===== config.mk =====
export PLATFORM = asap7
export DESIGN_NAME = store_buffer
export DESIGN_NICKNAME = d
export VERILOG_FILES = /design/src/rtl/store_buffer.sv
export SDC_FILE = /design/constraint.sdc
export NUM_CORES = 1
export LEC_CHECK = 0
export ABC_AREA = 1
export CAP_MARGIN = 20
export CORE_ASPECT_RATIO = 0.5
export CORE_MARGIN = 1.2
export CORE_UTILIZATION = 64
export CORNER = BC
export CTS_CLUSTER_DIAMETER = 40
export DETAILED_ROUTE_END_ITERATION = 7
export DONT_BUFFER_PORTS = 1
export GPL_TIMING_DRIVEN = 1
export PLACE_DENSITY = 0.82
export SKIP_CTS_REPAIR_TIMING = 1
export SYNTH_ARGS = -nofsm -noshare
export SYNTH_HDL_FRONTEND = slang
export SYNTH_SLANG_ARGS = --single-unit

===== constraint.sdc =====
# times in ps, capacitances in fF
create_clock -name clk -period 255 [get_ports clk]
set_clock_uncertainty 20 [all_clocks]
set_input_delay 0 -clock clk [delete_from_list [all_inputs] [get_ports clk]]
set_output_delay 0 -clock clk [all_outputs]
set_load 0.5 [all_outputs]

===== src/rtl/store_buffer.sv =====
// store_buffer: in-order write buffer between the MEM stage and data memory.
// Define STB_MERGE_EN to let a store to the tail word merge into the tail entry.
module store_buffer #(
    parameter int DEPTH = 4
) (
    input  logic                   clk,
    input  logic                   reset_n,
    input  logic                   st_valid,
    input  logic [31:0]            st_addr,
    input  logic [3:0]             st_be,
    input  logic [31:0]            st_data,
    output logic                   st_ready,
    input  logic                   ld_valid,
    input  logic [31:0]            ld_addr,
    output logic                   ld_hazard,
    output logic                   mem_req,
    output logic [31:0]            mem_addr,
    output logic [3:0]             mem_be,
    output logic [31:0]            mem_wdata,
    input  logic                   mem_ack,
    output logic                   empty,
    output logic [$clog2(DEPTH):0] count
);
    localparam int AW = $clog2(DEPTH);
    localparam logic [AW:0] FULL_CNT = (AW+1)'(DEPTH);

    logic [29:0]   word_q [DEPTH];
    logic [3:0]    be_q   [DEPTH];
    logic [31:0]   data_q [DEPTH];
    logic [AW-1:0] rd_ptr;
    logic [AW-1:0] wr_ptr;
    logic [AW:0]   cnt;
    logic          merge_hit;
    logic          accept;
    logic          push;
    logic          pop;
    logic          unused_bits;

    // Merging never targets the head: the head may be on the bus right now.
`ifdef STB_MERGE_EN
    logic [AW-1:0] tail_ptr;
    assign tail_ptr  = wr_ptr - AW'(1);
    assign merge_hit = (cnt >= (AW+1)'(2)) && (word_q[tail_ptr] == st_addr[31:2]);
`else
    assign merge_hit = 1'b0;
`endif

    assign st_ready    = (cnt < FULL_CNT) || merge_hit;
    assign accept      = st_valid && st_ready && (st_be != 4'b0000);
    assign push        = accept && !merge_hit;
    assign empty       = (cnt == '0);
    assign mem_req     = !empty;
    assign pop         = mem_req && mem_ack;
    assign count       = cnt;
    assign unused_bits = ^{st_addr[1:0], ld_addr[1:0]};

    // Head outputs are forced to zero when nothing is pending, which also covers reset.
    assign mem_addr  = mem_req ? {word_q[rd_ptr], 2'b00} : 32'h0;
    assign mem_be    = mem_req ? be_q[rd_ptr] : 4'h0;
    assign mem_wdata = mem_req ? data_q[rd_ptr] : 32'h0;

    always_ff @(posedge clk or negedge reset_n) begin
        if (!reset_n) begin
            rd_ptr <= '0;
            wr_ptr <= '0;
            cnt    <= '0;
        end else begin
            if (push) wr_ptr <= wr_ptr + AW'(1);
            if (pop)  rd_ptr <= rd_ptr + AW'(1);
            case ({push, pop})
                2'b10:   cnt <= cnt + (AW+1)'(1);
                2'b01:   cnt <= cnt - (AW+1)'(1);
                default: cnt <= cnt;
            endcase
        end
    end

    always_ff @(posedge clk) begin
        if (push) begin
            word_q[wr_ptr] <= st_addr[31:2];
            be_q[wr_ptr]   <= st_be;
            data_q[wr_ptr] <= st_data;
        end
`ifdef STB_MERGE_EN
        else if (accept && merge_hit) begin
            be_q[tail_ptr] <= be_q[tail_ptr] | st_be;
            for (int b = 0; b < 4; b++) begin
                if (st_be[b]) data_q[tail_ptr][8*b +: 8] <= st_data[8*b +: 8];
            end
        end
`endif
    end

    // An entry is occupied when its distance from the head is below the count.
    always_comb begin
        ld_hazard = 1'b0;
        for (int i = 0; i < DEPTH; i++) begin
            if (({1'b0, AW'(i) - rd_ptr} < cnt) && (word_q[i] == ld_addr[31:2]))
                ld_hazard = ld_valid;
        end
    end

endmodule


==> metrics.yaml, run 1 <==
drt_iter0_markers: 307
vias: 16300
hold_violations: 44
timing.final.crit_share: 1.22
worstRegToRegCells: 8
worstHoldEndpoint: "word_q[0][15]"
row_count: 47
grt_pass1_wl_um: 6880
drv_cap: 0
clk_latency_ps: 65
htreeDepth: 1
clock_sinks: 271
synth_cells: 1804
peakVddDrop_mv: 13.0
ys_seq_area_frac: 0.373
clockBufferDepth: 3
fin_nets: 2241
period_needed_ps: 310
setup_violations: 99
first_pass_iters: 4
fmax_mhz: 3230
min_path_cells: 3
grtUsagem2: 0.269
violations: "negative hold slack, negative setup slack"
fp.dieH_um: 15.3
busiest_layer: "M2"
p_sw_frac: 0.347
synthToLayoutAreaGrowth_pct: 16.4
finalWorstSetupSlack_ps: -55.0
cp-start-kind: "flop"
grt_setup_unrepaired: "true"
tightestPinTransition_ps: 211
p_switching_w: 0.00330
dieArea_um2: 432
r2r-start: "count[2]"
final_area_um2: 249
status: "finished, violations left"
use_m3: 0.258
slew_headroom: 0.340
ant_nets: 0
core_um2: 327
grt_overflow_total: 0
p_per_area_mw_per_mm2: 38300
yosys_warnings: 1
crit_fanout: 72
cts_made_buffers: 14
path_clk_slew_ps: 15
slew_violations: 0
p_int_w: 0.00621
place_area_um2: 214
syn_area_um2: 213
hp-class: "in2reg"
drive_above_1_share: 0.365
wl_um: 4960
yosysUniqueCellTypes: 33
diodes: 0
min_from: "st_addr[17]"
power_frac_clock: 0.126
die_w_um: 28.2
portBuffers: 0
holdWs_ps: -58.7
wl_per_cell_um: 2.19
path_class: "reg2reg"
pwr-share-seq: 0.358
use_m4: 0.0328
grt_pass1_vias: 13700
r2r_slack_ps: -55
place.gp.congestion: 0.597
avgSynthCellArea_um2: 0.118
dpl.hpwl_um: 3180
comb_power_share: 0.516
critical_path_arrival_ps: 351
grt_util_all_layers: 0.123
p_leak_nw: 148
fin_setup_tns_ps: -1940
cts-root-buf: "BUFx8"
ioPinCount: 180
cp.required_ps: 296
grt_max_degree: 73
post-place-ws_ps: 23.4
cts_tree: "done"
initial_core_util: 0.653
reg2reg_to: "be_q[3][2]"
synth_seq_cells: 271
vias_per_cell: 7.19
cp-end-kind: "flop"
drc_errors: 0
-- kinds of logic after synthesis --
group	after synthesis	share of synthesized area
simple gates	403	0.171
other cells	2	0.000410
compound gates	559	0.262
flops	271	0.373
xor+xnor	105	0.0789
buf+inv	464	0.115
-- placed cells by master, fill, tap and decap left out, types with 6 or more instances in the layout --
cell	n
BUFx2	380
INVx1	346
NOR2x1	305
AO21x1	265
DFFHQNx1	264
OA21x2	198
XOR2x2	86
NAND2x1	67
AO22x1	58
XNOR2x2	19
BUFx6f	18
BUFx3	18
BUFx16f	12
AO22x2	10
OAI21x1	10
DFFASRHQNx1	7
TIEHIx1	7
AOI22x1	6
BUFx8	6
-- critical path: stages, from the launching register on --
cell and delay [ps]:
DFFASRHQNx1 60, NAND3x2 21, BUFx2 19, BUFx2 20, NOR2x2 15, NAND2x2 18
BUFx24 24, NOR2x1 20, AO21x1 21
-- flip-flops by register name (all words and copies together) (netlist names) --
| signal | cells |
|---|---|
| data_q | 128 |
| word_q | 120 |
| be_q | 16 |
| count | 3 |
| rd_ptr | 2 |
| wr_ptr | 2 |
-- how the worst max path moves through the flow --
| stage | cells after the start | start | slack, ps | endpoint |
|---|---|---|---|---|
| 2_1_floorplan | 8 | count[2] | 46 | count[0] |
| 3_3_place_gp | 6 | count[2] | 26 | word_q[1][19] |
| 3_5_place_dp | 6 | count[2] | 23 | word_q[1][11] |
| 4_1_cts | 5 | rd_ptr[0] | -25 | mem_addr[23] |
| 5_1_grt | 8 | count[2] | -55 | be_q[3][2] |
| 6_report | 8 | count[2] | -55 | be_q[3][2] |
-- per-stage QoR --
step,hold slack [ps],total power [W],instances,utilization
global route,-59.8,0.00978,2262,0.760
floorplan,-36.9,0.00754,1811,-
detailed placement,-36.8,0.00805,1854,0.653
CTS,-105,0.00921,1878,0.671
global placement,-36.8,0.00797,1854,0.653
finish,-58.7,0.00951,2262,0.760
-- power groups by stage --
stage               Sequential, W  Clock (W)  Combinational (W)
global placement          0.00346          0            0.00451
CTS                       0.00341    0.00119            0.00461
detailed placement        0.00347          0            0.00458
global route              0.00344    0.00123            0.00511
floorplan                 0.00341          0            0.00413
finish                    0.00341    0.00119            0.00491
-- layer usage --
metal  wire, um  vias up
M7            0        -
M6            0        0
M5          239        0
M4          597      218
M3         2510     1157
M2         1610     8617
M1            -     6274
-- cell type report --
class	count	area, um^2
Clock buffer	22	5.72
Multi-Input combinational cell	1067	110
Clock inverter	2	0.175
Fill cell	1482	78.4
Tap cell	118	3.44
Timing Repair Buffer	424	34.2
Tie cell	9	0.394
Sequential cell	271	79.6
Inverter	349	15.3
-- cells in the mapped netlist --
cell,count,area share
NAND2x2,2,0.0014
BUFx6f,7,0.0048
OAI21x1,10,0.0055
INVx2,1,0.00027
TIELOx1,1,0.00020
NAND2x1,67,0.027
AND4x1,4,0.0019
AO22x1,68,0.042
BUFx4f,5,0.0027
BUFx3,4,0.0016
AND3x1,1,0.00041
OR2x2,1,0.00041
AO21x1,265,0.11
AND2x2,3,0.0012
NOR2x2,2,0.0014
OR3x1,2,0.00082
XNOR2x2,19,0.014
NAND3x1,5,0.0038
XOR2x2,86,0.065
DFFHQNx1,264,0.36
AOI21x1,5,0.0027
NOR2x1,308,0.13
DFFASRHQNx1,7,0.012
NOR3x1,4,0.0030
OR4x1,3,0.0014
OA22x2,5,0.0034
OAI22x1,2,0.0014
NAND3x2,1,0.0014
BUFx2,99,0.034
INVx1,348,0.071
OA21x2,198,0.095
AOI22x1,6,0.0041
TIEHIx1,1,0.00020
Power figures use the tool's default switching activity.
==> run 2, diff against run 1 <==
BUFFER_PORTS_ARGS = -buffer_cell BUFx2_ASAP7_75t_R   (was not set)
CORE_UTILIZATION = 60   (was 64)
DONT_BUFFER_PORTS = not set   (was 1)
PLACE_DENSITY = 0.85   (was 0.82)
==> metrics.yaml, run 2 (synthesis results as in run 1) <==
fin_nets: 2474  # +10%
final_cells: 2496  # +10%
slew_headroom: 0.725  # +0.385
fin_setup_tns_ps: -696  # +1244 ps
path_class: "reg2out"
setup_violations: 74  # -25%
fmax_mhz: 3650  # +13%
status: "finished, violations left"
grt_max_degree: 73  # unchanged
portBuffers: 173  # +173
use_m3: 0.234  # -0.0236
clockBufferDepth: 3  # unchanged
initial_core_util: 0.619  # -0.0344
grtUsagem2: 0.261  # -0.00814
clk_latency_ps: 65  # about the same
die_w_um: 29.1  # +3.0%
m4_length_um: 669  # +12%
busiest_layer: "M2"
grt_pass1_wl_um: 6720  # -2.2%
violations: "negative hold slack, negative setup slack"
fin_util: 0.776  # +0.0154
p_per_area_mw_per_mm2: 38700  # +1.2%
grt_pass1_vias: 13500  # -1.5%
finalWorstSetupSlack_ps: -19.3  # +35.7 ps
timing.final.crit_share: 1.08  # -0.140
dpl.hpwl_um: 3120  # -1.9%
drc_errors: 0  # unchanged
path_clk_slew_ps: 20  # +6 ps
fp.dieH_um: 15.7  # +2.8%
largest_register_ffs: 128  # unchanged
place.gp.congestion: 0.570  # -4.5%
top_regs: "data_q x128, word_q x120, be_q x16"
diodes: 0  # unchanged
final_area_um2: 268  # +7.7%
holdWs_ps: -44.9  # +13.8 ps
hold_violations: 22  # -50%
p_leak_nw: 162  # +9.2%
drive_above_1_share: 0.435  # +0.0693
vias_per_cell: 7.05  # -2.0%
cts_made_buffers: 14  # unchanged
ant_nets: 0  # unchanged
cp.required_ps: 235  # -61 ps
cp-start-kind: "flop"
mostFrequentLayoutCells: "BUFx2, INVx1, NOR2x1, AO21x1, DFFHQNx1"
period_needed_ps: 274  # -35.7 ps
grt_overflow_total: 0  # unchanged
hp-class: "in2reg"
place_area_um2: 226  # +5.6%
clock_sinks: 271  # unchanged
cp-end-kind: "primary output"
drv_cap: 0  # unchanged
use_m4: 0.0187  # -0.0141
row_count: 48  # +2.1%
dieArea_um2: 457  # +5.8%
grt_setup_unrepaired: "true"
wl_um: 5410  # +9.1%
wl_per_cell_um: 2.17  # -1.1%
cts-root-buf: "BUFx8"
slew_violations: 0  # unchanged
peakVddDrop_mv: 15.0  # +15%
final_common_cell: "BUFx2"
htreeDepth: 1  # unchanged
ioPinCount: 180  # unchanged
wl_m2_um: 1710  # +6.1%
crit_fanout: 22  # -69%
first_pass_iters: 4  # unchanged
fillers: 1455  # -1.8%
r2r_slack_ps: -10  # +45 ps
vias: 17600  # +8.2%
critical_path_arrival_ps: 254  # -96 ps
cts_tree: "done"
top_register: "data_q"
dp.cells: 2030  # +9.5%
tightestPinTransition_ps: 88.0  # -123 ps
drt_iter0_markers: 332  # +8.1%
grt_util_all_layers: 0.112  # -0.0111
core_um2: 345  # +5.6%
routed-wl-m3_um: 2770  # +10%
synthToLayoutAreaGrowth_pct: 25.4
run 2: final cells by class:
class	instances	area [um^2]	area share
repair buffers	656	53.5	0.200
inverters	349	15.4	0.0575
well taps	121	3.53	0.0132
clock inverters	1	0.0729	0.000272
multi-input cells	1067	110	0.411
clock buffers	21	4.97	0.0186
flip-flops and latches	271	79.6	0.298
tie cells	9	0.394	0.00147
repair inverters	1	0.102	0.000381
run 2: worst max-delay path, stage by stage (launching register included):
cell	delay [ps]
DFFASRHQNx1	45
BUFx6f	18
BUFx3	15
BUFx4f	21
AO21x1	22
AND4x1	14
NAND3x1	19
AOI21x1	11
BUFx3	14
run 2: metrics by stage:
stage                     total power (W)  setup WS (ps)
final                              0.0104          -19.3
after global routing               0.0106          -23.5
after CTS                         0.00949          -38.1
after detailed placement          0.00844           16.1
after global placement            0.00839           17.0
after floorplan                   0.00754           45.8
run 2: final timing paths:
kind / end / cells past startpoint / startpoint
worst min-delay path: word_q[2][4] / 4 / st_addr[6]
min in group asynchronous: rd_ptr[0] / 9 / reset_n
worst min register to register: data_q[1][20] / 2 / data_q[1][20]
worst max register to register: word_q[0][3] / 9 / count[2]
max in group asynchronous: rd_ptr[1] / 9 / reset_n
worst max-delay path: ld_hazard / 8 / rd_ptr[0]
run 2: per-layer routing:
metal  share of wire  vias to the layer above
M1                 -                     6737
M2              0.32                     9235
M3              0.51                     1364
M4              0.12                      258
M5             0.048                        2
M6                 0                        0
M7                 0                        -
run 2: power breakdown:
part | leakage (nW) | internal (W) | switching (W) | total, W
clock network | 4.87 | 0.000536 | 0.000557 | 0.00109
registers | 42.4 | 0.00301 | 0.000394 | 0.00341
logic | 114 | 0.00324 | 0.00262 | 0.00586
total | 162 | 0.00679 | 0.00357 | 0.0104
==> run 3, diff against run 2 <==
CORE_MARGIN = 3   (was 1.2)
TNS_END_PERCENT = 1   (was not set)
==> metrics.yaml, run 3 (synthesis results as in run 1) <==
ioPinCount: 180  # unchanged
grt_pass1_vias: 13200  # -1.9%
drive_above_1_share: 0.409  # -0.0255
period_needed_ps: 282  # +7.59 ps
reg2reg_to: "data_q[1][12]"
cts-root-buf: "BUFx8"
finalWorstSetupSlack_ps: -26.9  # -7.59 ps
wl_per_cell_um: 2.16  # -0.18%
drv_cap: 0  # unchanged
fin_util: 0.755  # -0.0210
top_register: "data_q"
worstRegToRegCells: 9  # unchanged
final_cells: 2446  # -2.0%
top_regs: "data_q x128, word_q x120, be_q x16"
largest_register_ffs: 128  # unchanged
drc_errors: 0  # unchanged
grt_setup_unrepaired: "true"
slew_headroom: 0.506  # -0.219
die_w_um: 32.7  # +12%
mostFrequentLayoutCells: "BUFx2, INVx1, NOR2x1, AO21x1, DFFHQNx1"
place.gp.congestion: 0.577  # +1.2%
grt_util_all_layers: 0.0859  # -0.0261
diodes: 0  # unchanged
portBuffers: 173  # unchanged
clock_sinks: 271  # unchanged
tightestPinTransition_ps: 158  # +70.1 ps
clockBufferDepth: 3  # unchanged
initial_core_util: 0.619  # unchanged
htreeDepth: 1  # unchanged
p_leak_nw: 153  # -5.0%
clk_latency_ps: 65  # about the same
fmax_mhz: 3550  # -2.7%
vias: 16800  # -4.5%
crit_slowest_cell: "DFFASRHQNx1"
power_w: 0.00987  # -4.8%
place_area_um2: 225  # -0.43%
r2r_slack_ps: -27  # -17 ps
r2r-start: "count[2]"
wl_um: 5290  # -2.2%
core_um2: 345  # unchanged
dp.cells: 2017  # -0.64%
violations: "negative setup slack"
fin_nets: 2422  # -2.1%
slowest_delay_ps: 41  # -4 ps
crit_top_cell: "BUFx3"
row_count: 48  # unchanged
p_per_area_mw_per_mm2: 37900  # -2.1%
path_clk_slew_ps: 20  # about the same
multiInputGateArea_um2: 109  # -0.62%
fp.dieH_um: 19.3  # +23%
synthToLayoutAreaGrowth_pct: 22.0
cp-start-kind: "flop"
regArea_um2: 79.6  # unchanged
hold_violations: 0  # -100%
dieArea_um2: 632  # +38%
cp.required_ps: 293  # +58 ps
dpl.hpwl_um: 3320  # +6.5%
final_common_cell: "BUFx2"
grt_max_degree: 77  # +5.5%
grt_pass1_wl_um: 6960  # +3.6%
drt_iter0_markers: 378  # +14%
status: "finished, violations left"
path_class: "reg2reg"
ant_nets: 0  # unchanged
slew_violations: 0  # unchanged
setup_violations: 102  # +38%
cts_tree: "done"
grt_overflow_total: 0  # unchanged
critical_path_arrival_ps: 320  # +66 ps
timing.final.crit_share: 1.11  # +0.0298
final_area_um2: 260  # -2.7%
cp-end-kind: "flop"
first_pass_iters: 4  # unchanged
crit_fanout: 76  # +250%
hp-class: "in2async"
critical_path.cell_chain: "BUFx3, BUFx3, NAND3x2, BUFx2, NOR2x2, NAND2x2, BUFx24, NOR2x1, AO21x1"
cts_made_buffers: 14  # unchanged
fin_setup_tns_ps: -1309  # -613 ps
fillers: 1557  # +7.0%
vias_per_cell: 6.87  # -2.5%
peakVddDrop_mv: 14.3  # -4.6%
## run 3: cell types whose count changed in the layout (fill, tap and decap cells not counted), moves of 3 or more
cell / change
AO22x1: +29
AO22x2: -29
BUFx10: +3
BUFx12f: -15
BUFx2: +6
BUFx3: -40
BUFx6f: -12
INVx3: +4
## run 3: worst max-delay path by stage
| stage | startpoint | endpoint | slack (ps) |
|---|---|---|---|
| 2_1_floorplan | count[2] | count[0] | 46 |
| 3_3_place_gp | count[2] | word_q[1][14] | 20 |
| 3_5_place_dp | count[2] | word_q[1][11] | 15 |
| 4_1_cts | rd_ptr[1] | mem_wdata[10] | -31 |
| 5_1_grt | rd_ptr[1] | ld_hazard | -31 |
| 6_report | count[2] | data_q[1][12] | -27 |
## run 3: area by class of cell
class                   instances  area share
well taps                     121      0.0136
clock inverters                 6     0.00274
tie cells                       9     0.00151
repair buffers                605       0.179
inverters                     349      0.0589
clock buffers                  18      0.0186
multi-input cells            1067       0.420
flip-flops and latches        271       0.306
## run 3: worst max-delay path, delay by kind of cell, from the launching register on
family | cells | cell delay, ps
AOI/OAI and AO/OA | 1 | 19
buffers and inverters | 4 | 83
DFF | 1 | 41
and+or+nand+nor | 4 | 61
## run 3: stage by stage
step	setup WS, ps	hold slack, ps
finish	-26.9	1.22
global route	-31.4	0.572
CTS	-30.5	-92.1
detailed placement	15.3	-14.8
global placement	20.2	-14.8
floorplan	45.8	-36.9
## run 3: report_power, final
group | internal [W] | switching, W
Combinational | 0.00288 | 0.00246
Clock | 0.000542 | 0.000578
Sequential | 0.00301 | 0.000393
Total | 0.00643 | 0.00343
## run 3: per-layer routing
| metal | GRT usage | share of wire | vias up | wire length (um) |
|---|---|---|---|---|
| M2 | 0.180 | 0.31 | 8767 | 1640 |
| M6 | 0 | 0 | 0 | 0 |
| M7 | 0 | 0 | - | 0 |
| M3 | 0.171 | 0.51 | 1200 | 2680 |
| M4 | 0.0231 | 0.11 | 204 | 606 |
| M5 | 0.0447 | 0.069 | 2 | 367 |
| M1 | - | - | 6636 | - |
